**src/rtl/wave_ctrl_pkg.sv**
```systemverilog
// Shared encodings for the waveform sequencer: FSM states, wave select codes, sweep direction.
package wave_ctrl_pkg;

    typedef enum logic [1:0] {
        ST_IDLE       = 2'd0,
        ST_SWEEP_UP   = 2'd1,
        ST_SWEEP_DOWN = 2'd2,
        ST_HOLD       = 2'd3
    } sweep_state_t;

    localparam logic [1:0] WAVE_SINE   = 2'b00;
    localparam logic [1:0] WAVE_TRI    = 2'b01;
    localparam logic [1:0] WAVE_SQUARE = 2'b10;

    localparam logic DIR_UP   = 1'b0;
    localparam logic DIR_DOWN = 1'b1;

    function automatic logic [1:0] next_wave(input logic [1:0] w);
        case (w)
            WAVE_SINE: return WAVE_TRI;
            WAVE_TRI:  return WAVE_SQUARE;
            default:   return WAVE_SINE;
        endcase
    endfunction

    // 2'b11 has no generator behind it, so it falls back to sine.
    function automatic logic [1:0] legal_wave(input logic [1:0] w);
        return (w == 2'b11) ? WAVE_SINE : w;
    endfunction

endpackage

```
**src/rtl/key_debounce.sv**
```systemverilog
// Push-button conditioner: 2-flop synchronizer, stability counter, one-cycle press pulse on a
// debounced high-to-low transition. Shared by the front-panel keys.
module key_debounce #(
    parameter int DEBOUNCE_CYCLES = 1_000_000
) (
    input  logic clk,
    input  logic rst,
    input  logic key,
    output logic press
);
    localparam int             CW       = (DEBOUNCE_CYCLES > 1) ? $clog2(DEBOUNCE_CYCLES) : 1;
    localparam logic [CW-1:0]  CNT_LAST = CW'(DEBOUNCE_CYCLES - 1);

    logic          key_s1, key_s2, key_level;
    logic [CW-1:0] cnt;

    // cnt holds the number of consecutive synced samples that disagree with key_level;
    // the level flips on the DEBOUNCE_CYCLES-th one.
    always_ff @(posedge clk or posedge rst) begin
        if (rst) begin
            key_s1    <= 1'b1;
            key_s2    <= 1'b1;
            key_level <= 1'b1;
            cnt       <= '0;
            press     <= 1'b0;
        end else begin
            key_s1 <= key;
            key_s2 <= key_s1;
            press  <= 1'b0;
            if (key_s2 == key_level) begin
                cnt <= '0;
            end else if (cnt == CNT_LAST) begin
                cnt       <= '0;
                key_level <= key_s2;
                press     <= ~key_s2;
            end else begin
                cnt <= cnt + 1'b1;
            end
        end
    end

endmodule

```
**src/rtl/wave_sweep_ctrl.sv**
```systemverilog
// Frequency-sweep sequencer for the waveform datapath; settings are committed only on dac_done.
// WAVE_SWEEP_AUTO_WAVE_EN: wave target advances at each sweep floor instead of following wave_sel_in.
module wave_sweep_ctrl
    import wave_ctrl_pkg::*;
#(
    parameter int         DEBOUNCE_CYCLES = 1_000_000,
    parameter int         DWELL_CYCLES    = 5_000_000,
    parameter logic [7:0] FREQ_MIN        = 8'd1,
    parameter logic [7:0] FREQ_MAX        = 8'd16,
    parameter logic [7:0] FREQ_STEP       = 8'd1
) (
    input  logic       clk,
    input  logic       rst,
    input  logic       key,
    input  logic       dac_done,
    input  logic [1:0] wave_sel_in,
    output logic [7:0] freq_ctrl,
    output logic [1:0] wave_sel,
    output logic       sweep_active,
    output logic       update_pend
);
    localparam int            DW         = (DWELL_CYCLES > 1) ? $clog2(DWELL_CYCLES) : 1;
    localparam logic [DW-1:0] DWELL_LAST = DW'(DWELL_CYCLES - 1);

    sweep_state_t  state, state_nx;
    logic          dir_saved, dir_nx;
    logic [DW-1:0] dwell_cnt, cnt_nx;
    logic [7:0]    tgt_freq, freq_nx;
    logic [1:0]    tgt_wave, wave_nx;
    logic          press, terminal, tgt_change;
    logic [9:0]    up_reach, down_floor;

    key_debounce #(.DEBOUNCE_CYCLES(DEBOUNCE_CYCLES)) u_key (
        .clk   (clk),
        .rst   (rst),
        .key   (key),
        .press (press)
    );

    // Widened compares: a step that would land within one step of a bound clamps to it.
    assign up_reach   = {2'b00, tgt_freq} + {2'b00, FREQ_STEP} + {2'b00, FREQ_STEP};
    assign down_floor = {2'b00, FREQ_MIN} + {2'b00, FREQ_STEP} + {2'b00, FREQ_STEP};
    assign terminal   = (dwell_cnt == DWELL_LAST);

    always_comb begin
        state_nx = state;
        dir_nx   = dir_saved;
        cnt_nx   = dwell_cnt;
        freq_nx  = tgt_freq;
`ifdef WAVE_SWEEP_AUTO_WAVE_EN
        wave_nx  = tgt_wave;
`else
        wave_nx  = legal_wave(wave_sel_in);
`endif
        case (state)
            ST_IDLE: begin
                if (press) begin
                    state_nx = ST_SWEEP_UP;
                    cnt_nx   = '0;
                    freq_nx  = FREQ_MIN;
                end
            end
            ST_SWEEP_UP: begin
                // A press beats a dwell terminal: counter freezes and the step waits for resume.
                if (press) begin
                    state_nx = ST_HOLD;
                    dir_nx   = DIR_UP;
                end else if (terminal) begin
                    cnt_nx = '0;
                    if (up_reach > {2'b00, FREQ_MAX}) begin
                        freq_nx  = FREQ_MAX;
                        state_nx = ST_SWEEP_DOWN;
                    end else begin
                        freq_nx = tgt_freq + FREQ_STEP;
                    end
                end else begin
                    cnt_nx = dwell_cnt + 1'b1;
                end
            end
            ST_SWEEP_DOWN: begin
                if (press) begin
                    state_nx = ST_HOLD;
                    dir_nx   = DIR_DOWN;
                end else if (terminal) begin
                    cnt_nx = '0;
                    if ({2'b00, tgt_freq} < down_floor) begin
                        freq_nx  = FREQ_MIN;
                        state_nx = ST_SWEEP_UP;
`ifdef WAVE_SWEEP_AUTO_WAVE_EN
                        wave_nx  = next_wave(tgt_wave);
`endif
                    end else begin
                        freq_nx = tgt_freq - FREQ_STEP;
                    end
                end else begin
                    cnt_nx = dwell_cnt + 1'b1;
                end
            end
            ST_HOLD: begin
                if (press) state_nx = (dir_saved == DIR_UP) ? ST_SWEEP_UP : ST_SWEEP_DOWN;
            end
            default: state_nx = ST_IDLE;
        endcase
        tgt_change = (freq_nx != tgt_freq) || (wave_nx != tgt_wave);
    end

    always_ff @(posedge clk or posedge rst) begin
        if (rst) begin
            state        <= ST_IDLE;
            dir_saved    <= DIR_UP;
            dwell_cnt    <= '0;
            tgt_freq     <= FREQ_MIN;
            tgt_wave     <= WAVE_SINE;
            freq_ctrl    <= FREQ_MIN;
            wave_sel     <= WAVE_SINE;
            sweep_active <= 1'b0;
            update_pend  <= 1'b0;
        end else begin
            state        <= state_nx;
            dir_saved    <= dir_nx;
            dwell_cnt    <= cnt_nx;
            tgt_freq     <= freq_nx;
            tgt_wave     <= wave_nx;
            sweep_active <= (state_nx == ST_SWEEP_UP) || (state_nx == ST_SWEEP_DOWN);
            // Commit the next-target values so a change coinciding with dac_done is not lost.
            if (dac_done && (update_pend || tgt_change)) begin
                freq_ctrl   <= freq_nx;
                wave_sel    <= wave_nx;
                update_pend <= 1'b0;
            end else if (tgt_change) begin
                update_pend <= 1'b1;
            end
        end
    end

endmodule

```
**config.mk**
```make
export PLATFORM = asap7
export DESIGN_NAME = wave_sweep_ctrl
export DESIGN_NICKNAME = d
export VERILOG_FILES = /design/src/rtl/wave_ctrl_pkg.sv /design/src/rtl/key_debounce.sv /design/src/rtl/wave_sweep_ctrl.sv
export SDC_FILE = /design/constraint.sdc
export NUM_CORES = 1
export LEC_CHECK = 0
export ABC_CLOCK_PERIOD_IN_PS = 940
export BUFFER_PORTS_ARGS = -buffer_cell BUFx3_ASAP7_75t_R
export CORE_AREA = 3 3 15.4 15.6
export CORNER = BC
export CTS_CLUSTER_SIZE = 14
export DETAILED_ROUTE_END_ITERATION = 7
export DIE_AREA = 0 0 18.4 18.6
export PLACE_DENSITY = 0.67
export SYNTH_ARGS = -nofsm -noshare
export SYNTH_HDL_FRONTEND = slang
export SYNTH_SLANG_ARGS = --single-unit
```
**constraint.sdc**
```tcl
# times in ps, capacitances in fF
create_clock -name clk -period 940 [get_ports clk]
set_clock_uncertainty 20 [all_clocks]
set_input_delay 188 -clock clk [delete_from_list [all_inputs] [get_ports clk]]
set_output_delay 188 -clock clk [all_outputs]
set_load 2 [all_outputs]
```
Word level (Yosys, flattened, before mapping)
Index checks and enable logic that the tools add are counted.
Cells by class
  add/subtract/negate cells: 6
  magnitude comparators: 2
  equal/unequal tests: 15
  mux-type cells: 32
  bitwise logic cells: 2
  reduce and logical (&&, ||, !) cells: 12
Operator list (number)
  $mux W23: 3
  $mux W8: 7
  $pmux W23 S2: 1
  $mux W20: 2
  $pmux W8 S3: 1
  $add A23 B1 Y23 const B: 1
  $eq A23 B23 Y1 const B: 1
  $add A20 B1 Y20 const B: 1
  $eq A20 B20 Y1 const B: 1
  $mux W2: 10
  $add A9 B1 Y10 const B: 1
  $gt A10 B5 Y1 const B: 1
  $add A8 B1 Y9 const B: 1
  $add A8 B1 Y8 const B: 1
  $eq A2 B2 Y1 const B: 4
  $lt A8 B2 Y1 const B: 1
  $ne A8 B8 Y1: 1
  $pmux W2 S4: 1
  $sub A8 B1 Y8 const B: 1
  $mux W1: 6
  $ne A2 B1 Y1 const B: 3
  $reduce_and A3 Y1: 2
  $reduce_bool A2 Y1: 3
  $eq A2 B1 Y1 const B: 2
  10 further kinds: 13
Word-level totals
  register bits after elaboration: 72
  logic and storage cells: 83

Logic depth before layout (Yosys ltp)
Gate-level depths: netlist (run 1).
  depth after elaboration: 12
  gate-level depth with buffers: 11

Hierarchy
From an unflattened synthesis (run 1), not the netlist that was laid out.
Unflattened totals
  cell total of the unflattened synthesis: 474
  area, all modules: 66.193 um^2
Modules (own cells, without submodules)
  wave_sweep_ctrl: times used 1, cells an instance 358, area an instance 48.041 um^2
  key_debounce: times used 1, cells an instance 116, area an instance 18.152 um^2

Least setup slack after synthesis (run 1)
OpenSTA, ideal clock, no wires.
  kind: input-to-reg
  from: in wave_sel_in[1]
  to: reg freq_ctrl[7]
  library setup time: 14.9 ps
  data arrival time: 359.5 ps
  slack: 545.7 ps
  stages: 9
  cells stage by stage: INVx1 OR4x1 OA211x2 OR2x2 AOI211x1 AND5x1 AO21x1 BUFx3 AO22x1
Between the ends
  word-level cells in the longest chain between the ends: 6
RTL lines
  from (decl): line wave_sweep_ctrl.sv:16  | input logic [1:0] wave_sel_in,
  $eq A2 B2 Y1: line wave_ctrl_pkg.sv:28  | return (w == 2'b11) ? WAVE_SINE : w;
  $mux W2 *: line wave_ctrl_pkg.sv:28
  $ne A2 B2 Y1 *: line wave_sweep_ctrl.sv:104  | tgt_change = (freq_nx != tgt_freq) || (wave_nx != tgt_wave);
  $logic_or A1 B1 Y1 *: line wave_sweep_ctrl.sv:104
  $logic_or A1 B1 Y1 *: line wave_sweep_ctrl.sv:126  | if (dac_done && (update_pend || tgt_change)) begin
  $logic_and A1 B1 Y1 *: line wave_sweep_ctrl.sv:126
  to (signal assigned): line wave_sweep_ctrl.sv:127  | freq_ctrl <= freq_nx;
  to (decl): line wave_sweep_ctrl.sv:17  | output logic [7:0] freq_ctrl,
Every way passes the cells marked *; elsewhere a longest branch is shown, timed or not.
A chain may end at the register's enable or synchronous reset.

Worst setup path in the final report (run 1)
  from: reg state[0]
  to: reg freq_ctrl[7]
Between the ends
  word-level cells in the longest chain between the ends: 6
  elaborated cells on any way between the ends: 8
RTL lines
  from (decl): line wave_sweep_ctrl.sv:25  | sweep_state_t state, state_nx;
  from (signal assigned): line wave_sweep_ctrl.sv:119  | state <= state_nx;
  $eq A2 B2 Y1, or another cell as far along: line wave_sweep_ctrl.sv:55  | case (state)
  $pmux W8 S3 *: line wave_sweep_ctrl.sv:55
  $ne A8 B8 Y1: line wave_sweep_ctrl.sv:104
  $logic_or A1 B1 Y1: line wave_sweep_ctrl.sv:104
  $logic_or A1 B1 Y1: line wave_sweep_ctrl.sv:126
  $logic_and A1 B1 Y1: line wave_sweep_ctrl.sv:126
Marked as above.

==> results.py, run 1 <==
metrics = {
    "placed_design": {
        "placed_area_um2": 66.5,
        "gp_congestion": 0.536,
        "io_buffers": 17,
        "place_hpwl_um": 807,
    },
    "floorplan": {
        "die_w_um": 18.4,
        "die_area_um2": 342,
        "num_io_pins": 18,
        "num_rows": 45,
        "fp.dieH_um": 18.6,
        "fp.coreArea_um2": 150,
        "initial_core_util_pct": 40.2,
    },
    "worst_setup_path": {
        "arrival_ps": 411,
        "cp-startpoint": "state[0]",
        "path_delay_family": "compound AO/OA/AOI/OAI gates",
        "rr_startpoint": "state[0]",
        "worst_ep_required_time_ps": 956,
        "start_kind": "flop",
        "max_stage_delay_ps": 76,
        "cpMaxStageDelayCell": "DFFASRHQNx1",
        "cp_max_fo": 18,
        "rrSetupSlack_ps": 545,
        "worst_setup_path_end_kind": "flop",
        "r2r_cells": 8,
        "crit_end": "freq_ctrl[7]",
        "path_depth": 8,
        "crit_type": "reg -> reg",
        "cp_cell_sequence": "AND2x2 > NAND2x1 > INVx1 > AOI21x1 > AO221x1 > AND5x1 > AO21x1 > AO22x1",
        "worst-path-buf-inv": 1,
        "r2r-end": "freq_ctrl[7]",
    },
    "cts": {
        "numCtsBuffers": 9,
        "root_buffer": "BUFx4",
        "postCtsSetupBuffers": 0,
        "cts_sinks": 72,
        "clk_pin_slew_ps": 19,
        "tritoncts": "done",
        "cts_max_path_buffers": 2,
        "ctsHtreeMaxLevel": 3,
        "ctsResizeCount": 0,
        "cts_hold_buf": 0,
        "clk-insertion-delay-late_ps": 49,
    },
    "timing": {
        "slew_viol_final": 0,
        "fin_setup_tns_ps": 0,
        "period_minus_slack_ps": 395,
        "setup_viol": 0,
        "slew_headroom_pct": 58.8,
        "final_hold_viol_count": 0,
        "rsz0062_at_grt": "no",
        "tightest_slew_ps": 132,
        "fmax_ghz": 2.53,
        "finalCritPeriodShare_pct": 42.0,
    },
    "cells_and_area": {
        "fin_area_um2": 68.7,
        "final_cell_mix": "72 x DFFASRHQNx1, 72 x TIEHIx1, 49 x INVx1",
        "drive_above_1_share_pct": 21.2,
        "fillCellCount": 758,
        "antenna_cells": 0,
        "fin_nets": 516,
        "syn_to_final_growth_pct": 13.6,
    },
    "global_routing": {
        "track_usage_pct": 3.93,
        "grt.overflow.total": 0,
        "grt_pass1_wl_um": 1820,
        "grt_max_degree": 59,
        "grt_pass1_vias": 3738,
    },
    "route": {
        "dr_wl_m3_um": 548,
        "routed-wl-m4_um": 75,
        "first_pass_iters": 3,
        "ant_nets": 0,
        "vias_per_cell": 6.77,
        "num_vias": 4095,
        "drc": 0,
        "dr.first_iter.drc_count": 137,
        "wirelength_um": 1100,
        "wl_m2_um": 446,
        "routed.top_layer": "M5",
        "wire_per_inst_um": 1.81,
    },
    "yosys": {
        "synth_ff_type": "DFFASRHQNx1",
        "ys_types": 36,
        "yosysTopAreaCell": "DFFASRHQNx1",
        "netlist_instances": 426,
        "syn_area_um2": 60.4,
        "yosysSeqAreaShare_pct": 45.2,
        "synth_warnings": 1,
        "synth.avg_cell_area_um2": 0.142,
        "ys_seq_elements": 72,
        "synth_area_leaders": "DFFASRHQNx1 45%, AND3x1 5.9%, NAND2x1 4.6%, OAI21x1 4.2%, INVx1 3.6%",
        "ys_async_sr_fraction_pct": 100,
        "yosys.area.top_type_share_pct": 45.2,
    },
    "run_status": {
        "status": "complete, no violations",
    },
    "worst_hold_path": {
        "min_path_type": "reg -> reg",
    },
    "power": {
        "ir_drop_mv": 0.791,
        "p_leak_nw": 32.4,
        "p_per_area_nw_per_um2": 2560,
    },
    "flow_run": {
        "max_cap_violations": 0,
    },
}
## metal layers
metal	track usage (%)	vias to the layer above
M1	-	1572
M2	9.21	2320
M3	7.59	174
M4	0.992	29
M5	1.31	0
M6	0	0
M7	0	-
## kinds of logic after synthesis
group	count (synthesis)	synth area share, %
DFF	72	45.2
and+or+nand+nor	190	28.8
xor gates and xnor gates	17	4.51
other	1	0.0724
AOI/OAI and AO/OA	80	15.7
buffers and inverters	66	5.74
## registers in the layout, indices dropped and copies added, names as in the netlist, 2 cells and up
signal	flops
dwell_cnt	23
u_key.cnt	20
freq_ctrl	8
tgt_freq	8
state	2
tgt_wave	2
wave_sel	2
## how the worst min path moves through the flow
stage / from / end / slack [ps] / depth (start not counted)
2_1_floorplan: u_key.key_s1 / u_key.key_s2 / 11 / 1
3_3_place_gp: u_key.key_s1 / u_key.key_s2 / 11 / 1
3_5_place_dp: u_key.key_s1 / u_key.key_s2 / 11 / 1
4_1_cts: u_key.key_s1 / u_key.key_s2 / 11 / 1
5_1_grt: u_key.key_s1 / u_key.key_s2 / 13 / 1
6_report: u_key.key_s1 / u_key.key_s2 / 11 / 1
## report_power, final
group          switching, mW  internal [mW]
sequential           0.00244         0.0711
combinational         0.0121        0.00732
clock                 0.0476         0.0352
## final cells by class
cell class / count / area [um2] / share of cell area, %
Inverter: 50 / 2.20 / 3.21
Clock inverter: 6 / 1.02 / 1.49
Multi-Input combinational cell: 287 / 29.6 / 43.2
Tap cell: 90 / 2.62 / 3.82
Clock buffer: 10 / 1.15 / 1.68
Sequential cell: 72 / 27.3 / 39.8
Tie cell: 72 / 3.15 / 4.59
Timing Repair Buffer: 18 / 1.57 / 2.29
## cell usage after synthesis (6+ instances only)
master and count:
OAI21x1 22, AOI21x1 6, AND2x2 21, XNOR2x2 7, OR3x1 22, INVx1 50, OA211x2 10, OA21x2 6
DFFASRHQNx1 72, XOR2x2 10, NOR2x1 21, AOI22x1 8, AND3x1 41, OR4x1 10, NAND2x1 32, BUFx2 12
AND4x1 15, AO21x1 16, OR2x2 14
## stage by stage
| step | std cells | utilization, % | power (mW) | hold WS (ps) | worst slack [ps] |
|---|---|---|---|---|---|
| finish | 605 | 45.7 | 0.176 | 11.2 | 545 |
| global route | 605 | 45.7 | 0.182 | 12.6 | 529 |
| floorplan | 497 | - | 0.0896 | 10.8 | 538 |
| CTS | 605 | 45.7 | 0.178 | 11.3 | 544 |
| global placement | 589 | 44.3 | 0.0952 | 11.3 | 512 |
| detailed placement | 589 | 44.3 | 0.0953 | 11.3 | 508 |
No activity file was read; power rests on OpenSTA's default activity.
==> run 2, diff against run 1 <==
--- a/config.mk
+++ b/config.mk
@@ -5,13 +5,14 @@
 export SDC_FILE = /design/constraint.sdc
 export NUM_CORES = 1
 export LEC_CHECK = 0
-export ABC_CLOCK_PERIOD_IN_PS = 940
+export ABC_AREA = 1
+export ABC_CLOCK_PERIOD_IN_PS = 370
 export BUFFER_PORTS_ARGS = -buffer_cell BUFx3_ASAP7_75t_R
-export CORE_AREA = 3 3 15.4 15.6
+export CORE_AREA = 3 3 16.7 16.9
 export CORNER = BC
 export CTS_CLUSTER_SIZE = 14
 export DETAILED_ROUTE_END_ITERATION = 7
-export DIE_AREA = 0 0 18.4 18.6
+export DIE_AREA = 0 0 19.7 19.9
 export PLACE_DENSITY = 0.67
 export SYNTH_ARGS = -nofsm -noshare
 export SYNTH_HDL_FRONTEND = slang
==> constraint.sdc (replaced) <==
# times in ps, capacitances in fF
create_clock -name clk -period 370 [get_ports clk]
set_clock_uncertainty 20 [all_clocks]
set_input_delay 74 -clock clk [delete_from_list [all_inputs] [get_ports clk]]
set_output_delay 74 -clock clk [all_outputs]
set_load 2 [all_outputs]
==> run 2 against run 1 <==
  * Hold slack improved by 0.85 ps
  * Sequential power increased to 2.6 times the previous value
  * Die area grew 15%
  * Routed wire length increased by 21%
  * Setup slack lost 520 ps
  * Critical path depth up 6
  * Cell area is 19% higher
  * Total power grew to 2.6 times the previous value
  * Sequential share of layout area is 6.3 points lower
  * Via count up 19%
  * Combinational power grew to 3.5 times the previous value
==> results.py, run 2 <==
metrics = {
    "yosys": {
        "ys_types": 38,
        "ys_seq_elements": 72,
        "synth.avg_cell_area_um2": 0.130,
        "yosysMostFrequentCell": "INVx1",
        "synth_warnings": 1,
        "synth_area_leaders": "DFFASRHQNx1 37%, NOR2x1 9.8%, NAND2x1 7.2%, INVx1 5.7%, AND3x1 4.5%",
        "netlist_instances": 564,
        "synth_common_cells": "95 x INVx1, 82 x NOR2x1, 72 x DFFASRHQNx1",
        "syn_area_um2": 73.3,
        "ys_async_sr_fraction_pct": 100,
        "synth_ff_type": "DFFASRHQNx1",
        "yosys.area.top_type_share_pct": 37.3,
        "yosysTopAreaCell": "DFFASRHQNx1",
        "yosysSeqAreaShare_pct": 37.3,
    },
    "cells_and_area": {
        "top_regs": "dwell_cnt: 23 flops, u_key.cnt: 20 flops",
        "multiInputGateArea_um2": 39.6,
        "seq_area_um2": 27.3,
        "fin_nets": 662,
        "regMostFlops": "dwell_cnt",
        "largest_register_ffs": 23,
        "final_cell_mix": "94 x INVx1, 82 x NOR2x1, 72 x DFFASRHQNx1, 72 x TIEHIx1, 60 x NAND2x1",
        "fillCellCount": 940,
        "stdcell_count": 761,
        "syn_to_final_growth_pct": 11.3,
        "layout_commonest_cell": "INVx1",
        "fin_util_pct": 44.2,
        "antenna_cells": 0,
        "drive_above_1_share_pct": 19.8,
    },
    "cts": {
        "tritoncts": "done",
        "cts_sinks": 72,
        "cts_max_path_buffers": 2,
        "clk_pin_slew_ps": 20,
        "numCtsBuffers": 9,
        "postCtsSetupBuffers": 0,
        "root_buffer": "BUFx4",
        "clk-insertion-delay-late_ps": 49,
        "ctsHtreeMaxLevel": 3,
    },
    "power": {
        "p_leak_nw": 40.8,
        "switching_share_pct": 35.4,
        "clock_power_share_pct": 44.3,
        "ir_drop_mv": 2.94,
        "p_int_mw": 0.297,
        "pwr-share-seq_pct": 41.0,
        "p_comb_share_pct": 14.7,
        "p_sw_mw": 0.163,
        "p_per_area_nw_per_um2": 5640,
    },
    "timing": {
        "period_minus_slack_ps": 342,
        "slew_headroom_pct": 54.1,
        "final_hold_viol_count": 0,
        "fin_setup_tns_ps": 0,
        "tightest_slew_ps": 147,
        "rsz0062_at_grt": "no",
        "finalCritPeriodShare_pct": 92.5,
        "fmax_ghz": 2.92,
        "slew_viol_final": 0,
        "setup_viol": 0,
        "layout_setup_ws_ps": 27.8,
    },
    "route": {
        "vias_per_cell": 6.42,
        "wire_per_inst_um": 1.75,
        "wirelength_um": 1330,
        "drc": 0,
        "first_pass_iters": 4,
        "ant_nets": 0,
        "num_vias": 4886,
        "dr.first_iter.drc_count": 74,
    },
    "worst_setup_path": {
        "r2r-end": "freq_ctrl[5]",
        "worst_setup_path_end_kind": "flop",
        "r2r_cells": 14,
        "rrSetupSlack_ps": 28,
        "worst_ep_required_time_ps": 385,
        "cp_max_fo": 11,
        "cp-startpoint": "tgt_freq[1]",
        "rr_startpoint": "tgt_freq[1]",
        "crit_type": "reg -> reg",
        "arrival_ps": 357,
        "start_kind": "flop",
    },
    "floorplan": {
        "initial_core_util_pct": 39.7,
        "fp.coreArea_um2": 184,
        "die_w_um": 19.7,
        "num_rows": 50,
        "fp.dieH_um": 19.9,
        "num_io_pins": 18,
        "die_area_um2": 392,
    },
    "worst_hold_path": {
        "hp-start": "key",
        "min_path_type": "in -> reg",
        "min_to": "u_key.key_s1",
        "whs_path_depth": 2,
    },
    "global_routing": {
        "track_usage_pct": 4.21,
        "grt_max_degree": 40,
        "grt_pass1_vias": 4497,
        "grt_pass1_wl_um": 2190,
        "grt.overflow.total": 0,
    },
    "flow_run": {
        "max_cap_violations": 0,
    },
    "placed_design": {
        "dp_slack_ps": 32.5,
        "io_buffers": 17,
        "gp_congestion": 0.540,
        "placedCellCount": 744,
        "place_hpwl_um": 1040,
    },
    "run_status": {
        "status": "complete, no violations",
    },
}
run 2: cell types whose count changed after synthesis, moves of 18 or more:
cell / change
AOI21x1: +18
INVx1: +45
NAND2x1: +28
NOR2x1: +61
OR3x1: -22
run 2: cell families (layout without fill, tap and decap cells):
family          count (synthesis)  in the layout  share of synthesized area, %
xor+xnor                       12             12                          2.63
simple gates                  267            267                          37.3
buf+inv                       120            146                          8.68
flops                          72             72                          37.3
compound gates                 92             92                          14.1
other cells                     1             72                        0.0597
run 2: area by class of cell:
cell class              count  area share [%]
repair buffers             26            2.77
multi-input cells         371            48.5
clock inverters             5           0.554
well taps                 100            3.58
inverters                 104            5.76
flip-flops and latches     72            33.5
clock buffers              11            1.50
tie cells                  72            3.86
run 2: worst max-delay path by stage:
| stage | to | slack, ps | cells after the start |
|---|---|---|---|
| floorplan | freq_ctrl[0] | 65 | 15 |
| global placement | freq_ctrl[6] | 35 | 14 |
| detailed placement | freq_ctrl[2] | 32 | 14 |
| CTS | freq_ctrl[5] | 30 | 14 |
| global route | freq_ctrl[1] | 16 | 12 |
| finish | freq_ctrl[5] | 28 | 14 |
run 2: repair_timing:
action,in CTS,in global routing
hold buffers,1,0
hold endpoints to repair,1,0
gates resized for setup,0,0
run 2: through the flow:
step                area (um2)  hold WS (ps)  power [mW]
floorplan                 76.4          10.8       0.243
global placement          79.8          12.0       0.261
detailed placement        79.8          12.4       0.262
CTS                       81.6          10.5       0.465
global route              81.6          9.32       0.478
finish                    81.6          12.1       0.460
run 2: worst max-delay path: stages (launching register included):
cell and delay [ps]:
DFFASRHQNx1 67, NOR2x2 28, NOR2x2 13, NAND2x2 13
NAND2x2 25, NOR2x2 14, NOR2x2 13, NOR2x1 10
OAI21x1 13, NAND2x1 8, NAND2x1 11, NOR2x1 13
NAND3x1 49, AOI21x1 14, NOR2x1 10
run 2: layer usage:
metal  vias to the layer above  global-route usage [%]  wire, um
M1                        1888                       -         -
M2                        2785                    9.64       547
M3                         188                    8.50       679
M4                          25                   0.911        73
M5                           0                    1.29        29
M6                           0                       0         0
M7                           -                       0         0
run 2: power by group through the flow:
stage	clock (mW)	combinational [mW]	sequential [mW]
6_report	0.204	0.0676	0.189
5_1_grt	0.217	0.0719	0.189
4_1_cts	0.207	0.0686	0.189
3_5_place_dp	0	0.0681	0.194
3_3_place_gp	0	0.0673	0.194
2_1_floorplan	0	0.0495	0.194
==> run 3, diff against run 2 <==
--- a/config.mk
+++ b/config.mk
@@ -5,14 +5,13 @@
 export SDC_FILE = /design/constraint.sdc
 export NUM_CORES = 1
 export LEC_CHECK = 0
-export ABC_AREA = 1
 export ABC_CLOCK_PERIOD_IN_PS = 370
 export BUFFER_PORTS_ARGS = -buffer_cell BUFx3_ASAP7_75t_R
-export CORE_AREA = 3 3 16.7 16.9
+export CORE_AREA = 3 3 15.4 15.6
 export CORNER = BC
 export CTS_CLUSTER_SIZE = 14
 export DETAILED_ROUTE_END_ITERATION = 7
-export DIE_AREA = 0 0 19.7 19.9
+export DIE_AREA = 0 0 18.4 18.6
 export PLACE_DENSITY = 0.67
 export SYNTH_ARGS = -nofsm -noshare
 export SYNTH_HDL_FRONTEND = slang
==> run 3 against run 2 <==
  * Non-clock buffer count increased by 7
  * Core utilization increased by 2.1 points
  * Setup slack got worse by 4.8 ps
  * Count of clock-buffer cells in the layout increased by 1
  * Die area decreased by 13%
  * Cell area decreased by 15%
  * Fmax decreased by 1.4%
  * Largest cell class unchanged
==> results.py, run 3 (same netlist as run 1, synthesis figures left out) <==
metrics = {
    "timing": {
        "finalCritPeriodShare_pct": 93.8,
        "tightest_slew_ps": 136,
        "fin_setup_tns_ps": 0,
        "rsz0062_at_grt": "no",
        "slew_headroom_pct": 57.3,
        "fmax_ghz": 2.88,
        "final_hold_viol_count": 0,
        "hold-worst-slack_ps": 11.3,
        "period_minus_slack_ps": 347,
        "setup_viol": 0,
        "slew_viol_final": 0,
        "layout_setup_ws_ps": 23.0,
    },
    "cts": {
        "tritoncts": "done",
        "ctsHtreeMaxLevel": 3,
        "numCtsBuffers": 9,
        "clk_pin_slew_ps": 18,
        "ctsResizeCount": 0,
        "clk-insertion-delay-late_ps": 48,
        "cts_max_path_buffers": 2,
        "postCtsSetupBuffers": 0,
        "root_buffer": "BUFx4",
        "cts_sinks": 72,
    },
    "worst_setup_path": {
        "rrSetupSlack_ps": 23,
        "max_stage_delay_ps": 68,
        "worst_setup_path_end_kind": "flop",
        "worst-path-buf-inv": 0,
        "cpMaxStageDelayCell": "DFFASRHQNx1",
        "rr_startpoint": "tgt_freq[0]",
        "cp-startpoint": "tgt_freq[0]",
        "arrival_ps": 361,
        "worst_ep_required_time_ps": 384,
        "path_delay_family": "compound AO/OA/AOI/OAI gates",
        "cp_max_fo": 10,
        "path_depth": 8,
        "start_kind": "flop",
        "r2r_cells": 8,
        "crit_end": "freq_ctrl[6]",
        "crit_type": "reg -> reg",
        "cp_cell_sequence": "OA211x2 > AOI211x1 > AO21x1 > OR5x1 > OA211x2 > AND4x1 > AO21x1 > AOI22x1",
        "r2r-end": "freq_ctrl[6]",
    },
    "floorplan": {
        "num_io_pins": 18,
        "die_area_um2": 342,
        "die_w_um": 18.4,
        "num_rows": 45,
        "fp.dieH_um": 18.6,
        "fp.coreArea_um2": 150,
        "initial_core_util_pct": 40.2,
    },
    "placed_design": {
        "placed_area_um2": 67.7,
        "dp_slack_ps": 27.3,
        "gp_congestion": 0.550,
        "io_buffers": 17,
        "place_hpwl_um": 845,
    },
    "route": {
        "wirelength_um": 1130,
        "dr.first_iter.drc_count": 120,
        "wire_per_inst_um": 1.82,
        "vias_per_cell": 6.81,
        "first_pass_iters": 3,
        "ant_nets": 0,
        "num_vias": 4215,
        "drc": 0,
    },
    "run_status": {
        "status": "complete, no violations",
    },
    "power": {
        "p_per_area_nw_per_um2": 6560,
        "p_leak_nw": 34.6,
        "ir_drop_mv": 1.96,
    },
    "cells_and_area": {
        "drive_above_1_share_pct": 23.3,
        "fin_area_um2": 69.6,
        "regMostFlops": "dwell_cnt",
        "fin_nets": 531,
        "syn_to_final_growth_pct": 15.2,
        "antenna_cells": 0,
        "largest_register_ffs": 23,
        "final_cell_mix": "72 x DFFASRHQNx1, 72 x TIEHIx1, 49 x INVx1",
        "fillCellCount": 767,
        "top_regs": "dwell_cnt: 23 flops, u_key.cnt: 20 flops",
    },
    "worst_hold_path": {
        "min_path_type": "reg -> reg",
    },
    "global_routing": {
        "track_usage_pct": 4.09,
        "grt_pass1_wl_um": 1850,
        "grt_pass1_vias": 3869,
        "grt_max_degree": 41,
        "grt.overflow.total": 0,
    },
    "flow_run": {
        "max_cap_violations": 0,
    },
}
[run 3: changes by cell type in the layout (fill, tap and decap cells not counted), sizes merged, moves of 11 or more]
cell   delta
NOR2     -74
NAND3    -16
AND4     +11
OR3      +23
OR2      +14
AOI21    -18
INV      -56
NAND2    -36
[run 3: area by class of cell]
type | instances | area (um2) | share of cell area (%)
Timing Repair Buffer | 33 | 2.87 | 4.13
Sequential cell | 72 | 27.3 | 39.2
Inverter | 50 | 2.20 | 3.16
Multi-Input combinational cell | 287 | 29.6 | 42.6
Tap cell | 90 | 2.62 | 3.77
Clock inverter | 3 | 0.277 | 0.398
Tie cell | 72 | 3.15 | 4.52
Clock buffer | 12 | 1.56 | 2.24
[run 3: through the flow]
stage	power, mW	utilization, %	cells
finish	0.457	46.3	619
global route	0.473	46.3	619
CTS	0.461	46.3	618
detailed placement	0.244	45.1	603
global placement	0.243	45.1	603
floorplan	0.228	-	497
[run 3: worst register-to-register path: stages, from the launching register on]
cell	delay, ps
DFFASRHQNx1	68
OA211x2	35
AOI211x1	37
AO21x1	33
OR5x1	34
OA211x2	27
AND4x1	17
AO21x1	42
AOI22x1	21
[run 3: how the worst min path moves through the flow]
stage               slack (ps)            to  depth (start not counted)          from
CTS                        0.9  u_key.key_s1                          1           key
global placement            11  u_key.key_s2                          1  u_key.key_s1
detailed placement          11  u_key.key_s2                          1  u_key.key_s1
floorplan                   11  u_key.key_s2                          1  u_key.key_s1
finish                      11  u_key.key_s2                          1  u_key.key_s1
global route                11  u_key.key_s1                          2           key
[run 3: repair_timing]
item	CTS	global route
hold endpoints to repair	0	1
endpoints found under the setup margin	0	0
hold buffers	0	1
[run 3: per-layer routing]
metal / track usage (%) / routed length [um] / part of all wire, % / vias up
M7: 0 / 0 / 0 / -
M4: 1.35 / 75 / 6.6 / 23
M3: 8.05 / 561 / 50 / 177
M2: 9.11 / 464 / 41 / 2414
M1: - / - / - / 1601
M5: 1.35 / 28 / 2.5 / 0
M6: 0 / 0 / 0 / 0
[run 3: power breakdown]
group          internal [mW]  switching [mW]
registers              0.181         0.00561
clock network          0.112           0.107
logic                 0.0199          0.0316
